File: src/rtl/fetch_stage_pkg.sv
// Shared constants and state encoding for the instruction-fetch stage.
package fetch_stage_pkg;

   localparam int unsigned XLEN    = 16;
   localparam int unsigned OPC_W   = 4;

   localparam logic [XLEN-1:0]  NOP_INSTR = 16'h0000;
   localparam logic [OPC_W-1:0] HLT_OPC   = 4'hF;
   localparam logic [XLEN-1:0]  PC_RESET  = 16'h0000;

   typedef enum logic [1:0] {
      FETCH  = 2'd0,
      DRAIN  = 2'd1,
      HALTED = 2'd2
   } fetch_state_t;

endpackage

File: src/rtl/dff.sv
// Single-bit register with synchronous reset and write enable.
module dff #(
   parameter logic RST_VAL = 1'b0
) (
   input  logic clk,
   input  logic rst,
   input  logic en,
   input  logic d,
   output logic q
);

   // Reset wins, otherwise capture when enabled.
   always_ff @(posedge clk) begin
      if (rst)     q <= RST_VAL;
      else if (en) q <= d;
   end

endmodule

File: src/rtl/dff_16bit.sv
// 16-bit register with synchronous reset and write enable.
module dff_16bit #(
   parameter logic [15:0] RST_VAL = 16'h0000
) (
   input  logic        clk,
   input  logic        rst,
   input  logic        en,
   input  logic [15:0] d,
   output logic [15:0] q
);

   // Reset wins, otherwise capture when enabled.
   always_ff @(posedge clk) begin
      if (rst)     q <= RST_VAL;
      else if (en) q <= d;
   end

endmodule

File: src/rtl/fetch_decode_reg.sv
// IF/ID pipeline register: load a fetched instruction, load a bubble, or hold.
module fetch_decode_reg
   import fetch_stage_pkg::*;
#(
   parameter logic [15:0] BUBBLE_INSTR = NOP_INSTR
) (
   input  logic        clk,
   input  logic        rst,
   input  logic        load,
   input  logic        bubble,
   input  logic [15:0] instr_in,
   input  logic [15:0] pc_plus2_in,
   output logic [15:0] instr,
   output logic [15:0] pc_plus2,
   output logic        valid
);

   logic        wen;
   logic [15:0] instr_d;
   logic [15:0] pc_plus2_d;
   logic        valid_d;

   // Load takes the fetched word; bubble writes an invalid NOP; neither holds.
   always_comb begin
      wen        = load | bubble;
      instr_d    = BUBBLE_INSTR;
      pc_plus2_d = 16'h0000;
      valid_d    = 1'b0;
      if (load) begin
         instr_d    = instr_in;
         pc_plus2_d = pc_plus2_in;
         valid_d    = 1'b1;
      end
   end

   dff_16bit #(.RST_VAL(BUBBLE_INSTR)) u_instr (
      .clk (clk), .rst (rst), .en (wen), .d (instr_d), .q (instr)
   );

   dff_16bit #(.RST_VAL(16'h0000)) u_pc_plus2 (
      .clk (clk), .rst (rst), .en (wen), .d (pc_plus2_d), .q (pc_plus2)
   );

   dff #(.RST_VAL(1'b0)) u_valid (
      .clk (clk), .rst (rst), .en (wen), .d (valid_d), .q (valid)
   );

endmodule

File: src/rtl/fetch_stage.sv
// Instruction-fetch stage: PC, single-outstanding imem request, IF/ID register.
module fetch_stage #(
   parameter logic [15:0] RESET_PC  = 16'h0000,
   parameter logic [15:0] NOP_INSTR = 16'h0000,
   parameter logic [3:0]  HLT_OPC   = 4'hF
) (
   input  logic        clk,
   input  logic        rst,
   input  logic        stall_en,
   input  logic        flush,
   input  logic [15:0] branch_target,
   output logic        imem_req,
   output logic [15:0] imem_addr,
   input  logic [15:0] imem_rdata,
   input  logic        imem_valid,
   output logic [15:0] if_id_instr,
   output logic [15:0] if_id_pc_plus2,
   output logic        if_id_valid,
   output logic [15:0] pc_out,
   output logic        halted
);

   import fetch_stage_pkg::fetch_state_t;
   import fetch_stage_pkg::FETCH;
   import fetch_stage_pkg::DRAIN;
   import fetch_stage_pkg::HALTED;

   fetch_state_t state, state_n;
   logic [15:0]  pc, pc_n;
   logic [15:0]  redirect_pc, redirect_pc_n;
   logic [15:0]  pc_plus2;
   logic         id_load;
   logic         id_bubble;

   assign pc_plus2  = 16'(pc + 16'd2);
   assign imem_req  = (state != HALTED);
   assign imem_addr = pc;
   assign pc_out    = pc;
   assign halted    = (state == HALTED);

   // State, PC and pending-redirect registers.
   always_ff @(posedge clk) begin
      if (rst) begin
         state       <= FETCH;
         pc          <= RESET_PC;
         redirect_pc <= 16'h0000;
      end else begin
         state       <= state_n;
         pc          <= pc_n;
         redirect_pc <= redirect_pc_n;
      end
   end

   // Next-state, PC steering and IF/ID control; flush beats stall beats normal.
   always_comb begin
      state_n       = state;
      pc_n          = pc;
      redirect_pc_n = redirect_pc;
      id_load       = 1'b0;
      id_bubble     = 1'b0;
      unique case (state)
         FETCH: begin
            if (flush) begin
               id_bubble = 1'b1;
               if (imem_valid) begin
                  pc_n = branch_target;
               end else begin
                  // Request still in flight: remember target, discard its data later.
                  redirect_pc_n = branch_target;
                  state_n       = DRAIN;
               end
            end else if (stall_en) begin
               // Hold everything; memory re-presents the data next cycle.
            end else if (imem_valid) begin
               id_load = 1'b1;
               if (imem_rdata[15:12] == HLT_OPC) state_n = HALTED;
               else                              pc_n    = pc_plus2;
            end else begin
               id_bubble = 1'b1;
            end
         end
         DRAIN: begin
            id_bubble = flush | ~stall_en;
            if (imem_valid) begin
               pc_n    = flush ? branch_target : redirect_pc;
               state_n = FETCH;
            end else if (flush) begin
               redirect_pc_n = branch_target;
            end
         end
         HALTED: begin
            if (flush) begin
               pc_n      = branch_target;
               id_bubble = 1'b1;
               state_n   = FETCH;
            end else begin
               id_bubble = ~stall_en;
            end
         end
         default: begin
            state_n = FETCH;
         end
      endcase
   end

   fetch_decode_reg #(.BUBBLE_INSTR(NOP_INSTR)) u_if_id (
      .clk         (clk),
      .rst         (rst),
      .load        (id_load),
      .bubble      (id_bubble),
      .instr_in    (imem_rdata),
      .pc_plus2_in (pc_plus2),
      .instr       (if_id_instr),
      .pc_plus2    (if_id_pc_plus2),
      .valid       (if_id_valid)
   );

endmodule
File: config.mk
export PLATFORM = ihp-sg13g2
export DESIGN_NAME = fetch_stage
export DESIGN_NICKNAME = d
export VERILOG_FILES = /design/src/rtl/fetch_stage_pkg.sv /design/src/rtl/dff.sv /design/src/rtl/dff_16bit.sv /design/src/rtl/fetch_decode_reg.sv /design/src/rtl/fetch_stage.sv
export SDC_FILE = /design/constraint.sdc
export NUM_CORES = 1
export LEC_CHECK = 0
export BUFFER_PORTS_ARGS = -buffer_cell sg13g2_buf_4
export CAP_MARGIN = 10
export CELL_PAD_IN_SITES_DETAIL_PLACEMENT = 2
export CELL_PAD_IN_SITES_GLOBAL_PLACEMENT = 2
export CORE_ASPECT_RATIO = 0.8
export CORE_MARGIN = 20
export CORE_UTILIZATION = 34
export DETAILED_ROUTE_END_ITERATION = 8
export GPL_TIMING_DRIVEN = 0
export PLACE_DENSITY_LB_ADDON = 0.1
export SLEW_MARGIN = 25
export SYNTH_ARGS = -nofsm -noshare
export SYNTH_HDL_FRONTEND = slang
export SYNTH_SLANG_ARGS = --single-unit
File: constraint.sdc
create_clock -name clk -period 1.42 [get_ports clk]
set_clock_uncertainty 0.15 [all_clocks]
set_input_delay 0.284 -clock clk [delete_from_list [all_inputs] [get_ports clk]]
set_output_delay 0.284 -clock clk [all_outputs]
set_load 0.1 [all_outputs]
==> flow_summary.json, run 1 <==
{
  "ff2ff_path_depth": 10,
  "die_w_um": 193,
  "hp-class": "input pin to flip-flop",
  "start_kind": "flip-flop",
  "crit_path_max_fanout": 7,
  "synth_flop_cell": "dfrbpq_1",
  "fin_nets": 713,
  "yosysMostFrequentCell": "dfrbpq_1",
  "synth_top_area_cell": "dfrbpq_1",
  "power_w": 0.00610,
  "antenna_found_initial": 0,
  "port_buffers": 102,
  "synth_top_area_share_pct": 51.7,
  "worst_slew_pin_slew_ns": 0.260,
  "metal2_length_um": 14100,
  "syn_inst": 396,
  "relSlewSlack_pct": 89.6,
  "maxCapViolations": 0,
  "stdcell_count": 687,
  "finalSetupViolations": 21,
  "regArea_sq_um": 3310,
  "n_antenna_cell": 0,
  "avgSynthCellArea_sq_um": 16.0,
  "fin_crit_ns": 1.55,
  "numPlacedInstances": 590,
  "fp-row-count": 31,
  "dr_wl_metal4_um": 896,
  "arrival_ns": 1.55,
  "drtPass1Iterations": 4,
  "crit_type": "flip-flop to flip-flop",
  "synthTopCellsByCount": "dfrbpq_1, nand2_1, nor2_1",
  "post-place-ws_ns": -0.554,
  "totalWireLength_um": 25800,
  "clock_latency_ns": 0.30,
  "hold_viol": 0,
  "ios": 104,
  "grt_max_degree": 17,
  "synthTopCellsByArea": "dfrbpq_1, nand2_1, a22oi_1",
  "fanout_violations": 1,
  "grtUsageTotal_pct": 8.74,
  "synth_seq_cells": 67,
  "grt_pass1_vias": 3912,
  "setup_ws_ns": -0.126,
  "cts_buffers": 17,
  "clk_pin_slew_ns": 0.03,
  "power_density_nw_per_um2": 584,
  "cts_tree": "done",
  "grt_pass1_wl_um": 30100,
  "drive_gt1_share_pct": 29.7,
  "drcViolationCount": 0,
  "fin_crit_sh_pct": 109,
  "dr.first_iter.drc_count": 242,
  "violations": "fanout limit, setup timing",
  "fillers": 1074,
  "post_drt_wl_per_cell_um": 37.5,
  "yosysWarnings": 1,
  "status": "finished with violations",
  "peakVddDrop_mv": 8.07,
  "syn2layout_area_growth_pct": 64.4,
  "fp.dieH_um": 162,
  "tap_cells": 0,
  "clock-sinks": 67,
  "vias": 4110,
  "design.core.area_sq_um": 17800,
  "rsz0062_at_grt": "true",
  "fin_tns_setup_ns": -0.700,
  "syn_area_sq_um": 6350,
  "multi_input_area_sq_um": 2660,
  "clk_path_buf_depth": 2,
  "grt_overflow": 0,
  "leakagePower_nw": 540,
  "htree_levels": 4,
  "wl_metal3_um": 10800,
  "r2r_slack_ns": -0.13,
  "fmax_ghz": 0.647,
  "antenna_left": 0,
  "ys_types": 33,
  "globalplace.congestion": 0.500,
  "critPathRequiredTime_ns": 1.43,
  "hpwl_um": 15100,
  "min_path_cells": 3,
  "vias_per_cell": 5.98,
  "critPathCaptureType": "flip-flop",
  "die-area_sq_um": 31300,
  "ys_seq_area_share_pct": 51.7,
  "dr.max_layer_used": "Metal4",
  "final_max_slew_viol_count": 0,
  "cts-root-buf": "buf_8",
  "start_util_pct": 35.6
}
[through the flow]
step	instance area, sq um	hold WS (ns)	util [%]
final	10400	0.0205	58.5
after global routing	10400	0.0164	58.5
after CTS	9720	0.000263	54.5
after detailed placement	8540	0.132	47.9
after global placement	8350	0.127	46.8
after floorplan	6870	0.127	-
[registers in the layout (all words and copies together), names as in the netlist]
| signal | flops |
|---|---|
| u_if_id.u_pc_plus2.q | 16 |
| imem_addr | 16 |
| u_if_id.u_instr.q | 16 |
| redirect_pc | 16 |
| state | 2 |
| u_if_id.u_valid.q | 1 |
[per-layer routing]
| metal | global-route usage, % | up-vias |
|---|---|---|
| Metal5 | 0 | - |
| Metal4 | 0 | 0 |
| Metal3 | 14.0 | 128 |
| Metal2 | 21.8 | 2052 |
| Metal1 | - | 1930 |
[worst max-delay path, stage by stage (launching register included)]
cell and delay [ns]:
dfrbpq_2 0.20, buf_8 0.08, buf_16 0.08, inv_8 0.02, nand4_1 0.12, buf_2 0.12
and2_2 0.12, buf_8 0.09, buf_4 0.07, a221oi_1 0.18, a221oi_1 0.17
[worst paths after layout]
path                                                             from                                    end
worst max-delay path                            state[1]$_SDFFE_PP0P_              imem_addr[6]$_SDFFE_PP0P_
worst min-delay path                                 branch_target[6]            redirect_pc[6]$_SDFFE_PP0P_
worst max register to register                  state[1]$_SDFFE_PP0P_              imem_addr[6]$_SDFFE_PP0P_
worst min register to register  u_if_id.u_pc_plus2.q[15]$_SDFFE_PP0P_  u_if_id.u_pc_plus2.q[15]$_SDFFE_PP0P_
[repair_timing]
item,in CTS,in global routing
endpoints found under the hold margin,2,0
setup buffers,21,50
hold buffers,2,0
pin swaps,10,33
setup endpoints to repair,55,46
resized for setup,39,48
[cell families (layout without fill, tap and decap cells)]
group	Yosys count	after routing	synth area share, %
other	1	67	0.114
multiplexers	3	3	0.858
buffers and inverters	66	291	7.78
AO/OA/AOI/OAI	103	103	17.4
AND/OR/NAND/NOR	141	141	18.7
flip-flops	67	67	51.7
XOR/XNOR	15	15	3.43
[area by class of cell]
class / count / share of cell area (%)
repair buffers: 199 / 25.2
flip-flops and latches: 67 / 31.7
inverters: 22 / 1.29
clock inverters: 13 / 0.678
clock buffers: 17 / 7.18
plain buffers: 40 / 3.77
tie cells: 67 / 4.66
multi-input cells: 262 / 25.5
[where the power goes]
| part | switching, W | internal (W) |
|---|---|---|
| sequential | 0.0000458 | 0.00265 |
| combinational | 0.000591 | 0.000314 |
| clock | 0.000782 | 0.00171 |
[cell usage in the layout (no fill, tap or decap), types with 5 or more instances in the layout]
| cell type | n |
|---|---|
| buf_8 | 20 |
| buf_2 | 12 |
| tiehi | 67 |
| buf_4 | 109 |
| xnor2_1 | 13 |
| a221oi_1 | 15 |
| nor2_1 | 37 |
| nand2_1 | 49 |
| a22oi_1 | 35 |
| dfrbpq_1 | 52 |
| nand4_1 | 6 |
| buf_16 | 20 |
| a21o_1 | 7 |
| nor2_2 | 5 |
| o21ai_1 | 20 |
| dfrbpq_2 | 15 |
| a21oi_1 | 24 |
| buf_1 | 93 |
| inv_1 | 33 |
Power figures use the tool's default switching activity.
==> run 2, diff against run 1 <==
--- a/config.mk
+++ b/config.mk
@@ -14,7 +14,7 @@
 export CORE_UTILIZATION = 34
 export DETAILED_ROUTE_END_ITERATION = 8
 export GPL_TIMING_DRIVEN = 0
-export PLACE_DENSITY_LB_ADDON = 0.1
+export PLACE_DENSITY = 0.91
 export SLEW_MARGIN = 25
 export SYNTH_ARGS = -nofsm -noshare
 export SYNTH_HDL_FRONTEND = slang
==> run 2 against run 1 <==
Compared with the run above:
- the flow still finishes with violations (fanout limit, setup timing)
- non-clock buffer count increased by 1
- sequential share of layout area decreased by 0.70 points
- global-route usage increased by 2.4 points
- utilization increased by 1.3 points
- via count increased by 9.0%
==> flow_summary.json, run 2 (synthesis gave the netlist of run 1 again) <==
{
  "status": "finished with violations",
  "violations": "fanout limit, setup timing",
  "die-area_sq_um": 31300,
  "grtUsageTotal_pct": 11.1,
  "cts_buffers": 17,
  "critPathMaxStageDelay_ns": 0.28,
  "start_util_pct": 35.6,
  "relSlewSlack_pct": 87.3,
  "ios": 104,
  "fillers": 1051,
  "syn2layout_area_growth_pct": 68.1,
  "finish.utilization_pct": 59.9,
  "multi_input_area_sq_um": 2710,
  "ff2ff_path_depth": 8,
  "drtPass1Iterations": 4,
  "htree_levels": 4,
  "start_kind": "flip-flop",
  "peakVddDrop_mv": 6.07,
  "totalWireLength_um": 30600,
  "fin_tns_setup_ns": -1.78,
  "grt_pass1_vias": 4393,
  "finalSetupViolations": 24,
  "n_antenna_cell": 0,
  "maxCapViolations": 0,
  "fin_crit_ns": 1.63,
  "hp-class": "input pin to flip-flop",
  "grt_max_degree": 17,
  "die_w_um": 193,
  "rsz0062_at_grt": "true",
  "cp_num_cells": 8,
  "critPathRequiredTime_ns": 1.39,
  "cpLargestDelayFamily": "simple AND/OR/NAND/NOR gates",
  "critPathCaptureType": "flip-flop",
  "post_drt_wl_per_cell_um": 44.5,
  "final_max_slew_viol_count": 0,
  "cp_slowest_cell": "a221oi_1",
  "antenna_found_initial": 0,
  "drive_gt1_share_pct": 33.3,
  "final_common_cell": "buf_4",
  "clock_latency_ns": 0.32,
  "cts-root-buf": "buf_8",
  "crit_path_max_fanout": 8,
  "fanout_violations": 1,
  "numPlacedInstances": 590,
  "hold_viol": 0,
  "grt_pass1_wl_um": 37300,
  "min_path_cells": 3,
  "tap_cells": 0,
  "fp.dieH_um": 162,
  "hpwl_um": 15700,
  "fmax_ghz": 0.614,
  "clk_path_buf_depth": 2,
  "clock-sinks": 67,
  "setup_ws_ns": -0.208,
  "clk_pin_slew_ns": 0.03,
  "mostFrequentLayoutCells": "buf_4, buf_1, tiehi",
  "power_density_nw_per_um2": 583,
  "fin_crit_sh_pct": 115,
  "cts_tree": "done",
  "antenna_left": 0,
  "vias_per_cell": 6.51,
  "crit_type": "flip-flop to flip-flop",
  "vias": 4478,
  "fin_nets": 714,
  "port_buffers": 102,
  "critPathMostFrequentCell": "nand2_1",
  "grt_overflow": 0,
  "cp_cell_sequence": "buf_1 > buf_2 > buf_8 > and4_1 > nand2_1 > xnor2_1 > nand2_1 > a221oi_1",
  "stdcell_count": 688,
  "design.core.area_sq_um": 17800,
  "fp-row-count": 31,
  "regArea_sq_um": 3310,
  "arrival_ns": 1.60,
  "dr.first_iter.drc_count": 356,
  "worst_slew_pin_slew_ns": 0.317,
  "crit_buf_inv": 3,
  "drcViolationCount": 0,
  "leakagePower_nw": 535,
  "globalplace.congestion": 0.518,
  "postCtsHoldBufs": 0
}
run 2: per-stage QoR:
stage | total power (W) | instance area [sq um] | hold slack [ns] | setup WS [ns]
6_report | 0.00622 | 10700 | 0.0185 | -0.208
5_1_grt | 0.00638 | 10700 | 0.0101 | -0.234
4_1_cts | 0.00598 | 9800 | 0.00271 | -0.0239
3_5_place_dp | 0.00346 | 8540 | 0.138 | -0.523
3_3_place_gp | 0.00342 | 8350 | 0.127 | -0.260
2_1_floorplan | 0.00318 | 6870 | 0.127 | -0.0632
run 2: area by class of cell:
type,count,share of cell area [%]
Clock inverter,13,0.663
Multi-Input combinational cell,262,25.4
Clock buffer,17,7.02
Sequential cell,67,31.0
Timing Repair Buffer,202,26.0
Inverter,22,1.36
Tie cell,67,4.56
Buffer,38,4.01
run 2: path summary, 6_finish.rpt:
kind | startpoint | endpoint | slack (ns)
setup / recovery | imem_addr[1]$_SDFFE_PP0P_ | imem_addr[6]$_SDFFE_PP0P_ | -0.21
hold / removal | imem_rdata[3] | u_if_id.u_instr.q[3]$_SDFFE_PP0P_ | 0.02
setup reg to reg | imem_addr[1]$_SDFFE_PP0P_ | imem_addr[6]$_SDFFE_PP0P_ | -0.21
hold reg to reg | u_if_id.u_pc_plus2.q[10]$_SDFFE_PP0P_ | u_if_id.u_pc_plus2.q[10]$_SDFFE_PP0P_ | 0.15
run 2: timing repair:
item                       4_1_cts  5_1_grt
setup buffers                   31       45
setup endpoints to repair       59       51
pin swaps                       19       38
resized for setup               52       76
run 2: layer usage:
layer   part of all wire [%]  vias to the layer above  global-route usage [%]  routed length, um
Metal5                  0.13                        -                       0                 39
Metal3                    41                      215                    16.7              12500
Metal1                     -                     1929                       -                  -
Metal2                    53                     2329                    28.9              16200
Metal4                   6.1                        5                   0.272               1860
run 2: tightest hold or removal path, cell delays in order:
cell     delay [ns]
buf_4          0.06
a22oi_1        0.06
nor2_1         0.04
run 2: power breakdown:
| part | internal (W) | switching, W |
|---|---|---|
| sequential | 0.00265 | 0.0000465 |
| combinational | 0.000336 | 0.000641 |
| clock | 0.00172 | 0.000835 |
| total | 0.00470 | 0.00152 |
==> run 3, diff against run 2 <==
--- a/config.mk
+++ b/config.mk
@@ -11,10 +11,12 @@
 export CELL_PAD_IN_SITES_GLOBAL_PLACEMENT = 2
 export CORE_ASPECT_RATIO = 0.8
 export CORE_MARGIN = 20
-export CORE_UTILIZATION = 34
+export CORE_UTILIZATION = 35
+export CTS_BUF_LIST = sg13g2_buf_4 sg13g2_buf_8
 export DETAILED_ROUTE_END_ITERATION = 8
 export GPL_TIMING_DRIVEN = 0
-export PLACE_DENSITY = 0.91
+export MAX_ROUTING_LAYER = Metal4
+export PLACE_DENSITY = 0.93
 export SLEW_MARGIN = 25
 export SYNTH_ARGS = -nofsm -noshare
 export SYNTH_HDL_FRONTEND = slang
==> run 3 against run 2 <==
Compared with the run above:
- the flow still finishes with violations (fanout limit, setup timing)
- critical path depth rose by 1
- sequential share of layout area increased by 1.6 points
- maximum frequency grew 0.74%
- sequential cell count did not move
- register-to-register slack about the same
- sequential power barely moved
- combinational power down 3.1%
- global-route usage grew 4.1 points
- largest cell class unchanged
- worst hold slack improved by 0.060 ns
- via count down 0.49%
- power is 16% lower
==> flow_summary.json, run 3 (synthesis gave the netlist of run 1 again) <==
{
  "antenna_found_initial": 0,
  "critPathRequiredTime_ns": 1.36,
  "cpLargestDelayFamily": "simple AND/OR/NAND/NOR gates",
  "fp.dieH_um": 160,
  "stdcell_count": 693,
  "vias": 4456,
  "grtUsageTotal_pct": 15.2,
  "worst_slew_pin_slew_ns": 0.308,
  "drive_gt1_share_pct": 31.5,
  "die_w_um": 191,
  "totalWireLength_um": 29200,
  "peakVddDrop_mv": 6.80,
  "start_util_pct": 36.1,
  "final_max_slew_viol_count": 0,
  "numPlacedInstances": 590,
  "clk_path_buf_depth": 2,
  "n_antenna_cell": 0,
  "place_area_sq_um": 8540,
  "power_density_nw_per_um2": 515,
  "hp-class": "input pin to flip-flop",
  "mostFrequentLayoutCells": "buf_4, buf_1, tiehi",
  "relSlewSlack_pct": 87.7,
  "die-area_sq_um": 30600,
  "cp_slowest_cell": "dfrbpq_2",
  "crit_buf_inv": 4,
  "grt_pass1_wl_um": 36700,
  "vias_per_cell": 6.43,
  "hold_viol": 0,
  "post_drt_wl_per_cell_um": 42.1,
  "rsz0062_at_grt": "true",
  "whs_ns": 0.0781,
  "crit_type": "flip-flop to flip-flop",
  "drcViolationCount": 0,
  "tap_cells": 0,
  "design_area_sq_um": 10200,
  "arrival_ns": 1.56,
  "start_kind": "flip-flop",
  "cts_buffers": 17,
  "antenna_left": 0,
  "fin_crit_sh_pct": 114,
  "violations": "fanout limit, setup timing",
  "ios": 104,
  "power_w": 0.00523,
  "fin_crit_ns": 1.62,
  "cp_cell_sequence": "buf_1 > buf_2 > nor2_2 > nand3b_1 > and2_2 > buf_8 > buf_16 > a221oi_1 > a221oi_1",
  "fin_nets": 719,
  "finalSetupViolations": 21,
  "globalplace.congestion": 0.650,
  "critPathMaxStageDelay_ns": 0.21,
  "critPathCaptureType": "flip-flop",
  "drtPass1Iterations": 4,
  "fanout_violations": 1,
  "clock_latency_ns": 0.24,
  "leakagePower_nw": 532,
  "htree_levels": 4,
  "postCtsHoldBufs": 0,
  "port_buffers": 102,
  "clock-sinks": 67,
  "fmax_ghz": 0.619,
  "grt_max_degree": 17,
  "post-place-ws_ns": -0.527,
  "grt_pass1_vias": 4342,
  "setup_ws_ns": -0.196,
  "maxCapViolations": 0,
  "status": "finished with violations",
  "grt_overflow": 0,
  "cts-root-buf": "buf_8",
  "crit_path_max_fanout": 8,
  "hpwl_um": 15500,
  "dr.first_iter.drc_count": 432,
  "critPathMostFrequentCell": "a221oi_1",
  "syn2layout_area_growth_pct": 59.9,
  "fp-row-count": 31,
  "cts_tree": "done",
  "final_common_cell": "buf_4",
  "clk_pin_slew_ns": 0.03,
  "design.core.area_sq_um": 17600
}
run 3: worst paths after layout:
path	from	end	slack (ns)	cells after the start
min	imem_rdata[4]	u_if_id.u_instr.q[4]$_SDFFE_PP0P_	0.08	3
max	state[1]$_SDFFE_PP0P_	imem_addr[9]$_SDFFE_PP0P_	-0.20	9
min reg2reg	u_if_id.u_pc_plus2.q[13]$_SDFFE_PP0P_	u_if_id.u_pc_plus2.q[13]$_SDFFE_PP0P_	0.16	2
max reg2reg	state[1]$_SDFFE_PP0P_	imem_addr[9]$_SDFFE_PP0P_	-0.20	9
run 3: routing by layer:
layer | wire [um] | up-vias | track usage (%)
Metal1 | - | 1936 | -
Metal2 | 15700 | 2311 | 28.4
Metal3 | 12100 | 209 | 16.6
Metal4 | 1450 | 0 | 0.205
Metal5 | 0 | - | -
run 3: repair_timing:
item / in CTS / in global routing
endpoints found under the hold margin: 0 / 0
setup buffers: 34 / 48
endpoints found under the setup margin: 56 / 49
pin swaps: 23 / 44
gates resized for setup: 53 / 50
run 3: metrics by stage:
stage | TNS, ns | utilization, %
4_1_cts | -0.0690 | 54.0
3_5_place_dp | -15.58 | 48.5
3_3_place_gp | -3.18 | 47.4
2_1_floorplan | -0.447 | -
5_1_grt | -3.81 | 57.7
6_report | -1.83 | 57.7
run 3: area by class of cell:
cell class / count / area [sq um]
buffer: 38 / 390
clock buffer: 17 / 401
clock inverter: 13 / 70.8
fill: 1091 / 7450
inverter: 22 / 127
multi-input combinational: 262 / 2720
sequential: 67 / 3310
tie: 67 / 486
timing repair buffer: 207 / 2650
run 3: worst min-delay path, stage by stage:
cell and delay (ns):
buf_4 0.06, a22oi_1 0.06, nor2_1 0.03
run 3: report_power, final:
part	internal (W)	total [W]	switching [W]
logic	0.000318	0.000948	0.000630
clock network	0.000900	0.00159	0.000688
registers	0.00265	0.00269	0.0000472
total	0.00386	0.00523	0.00137
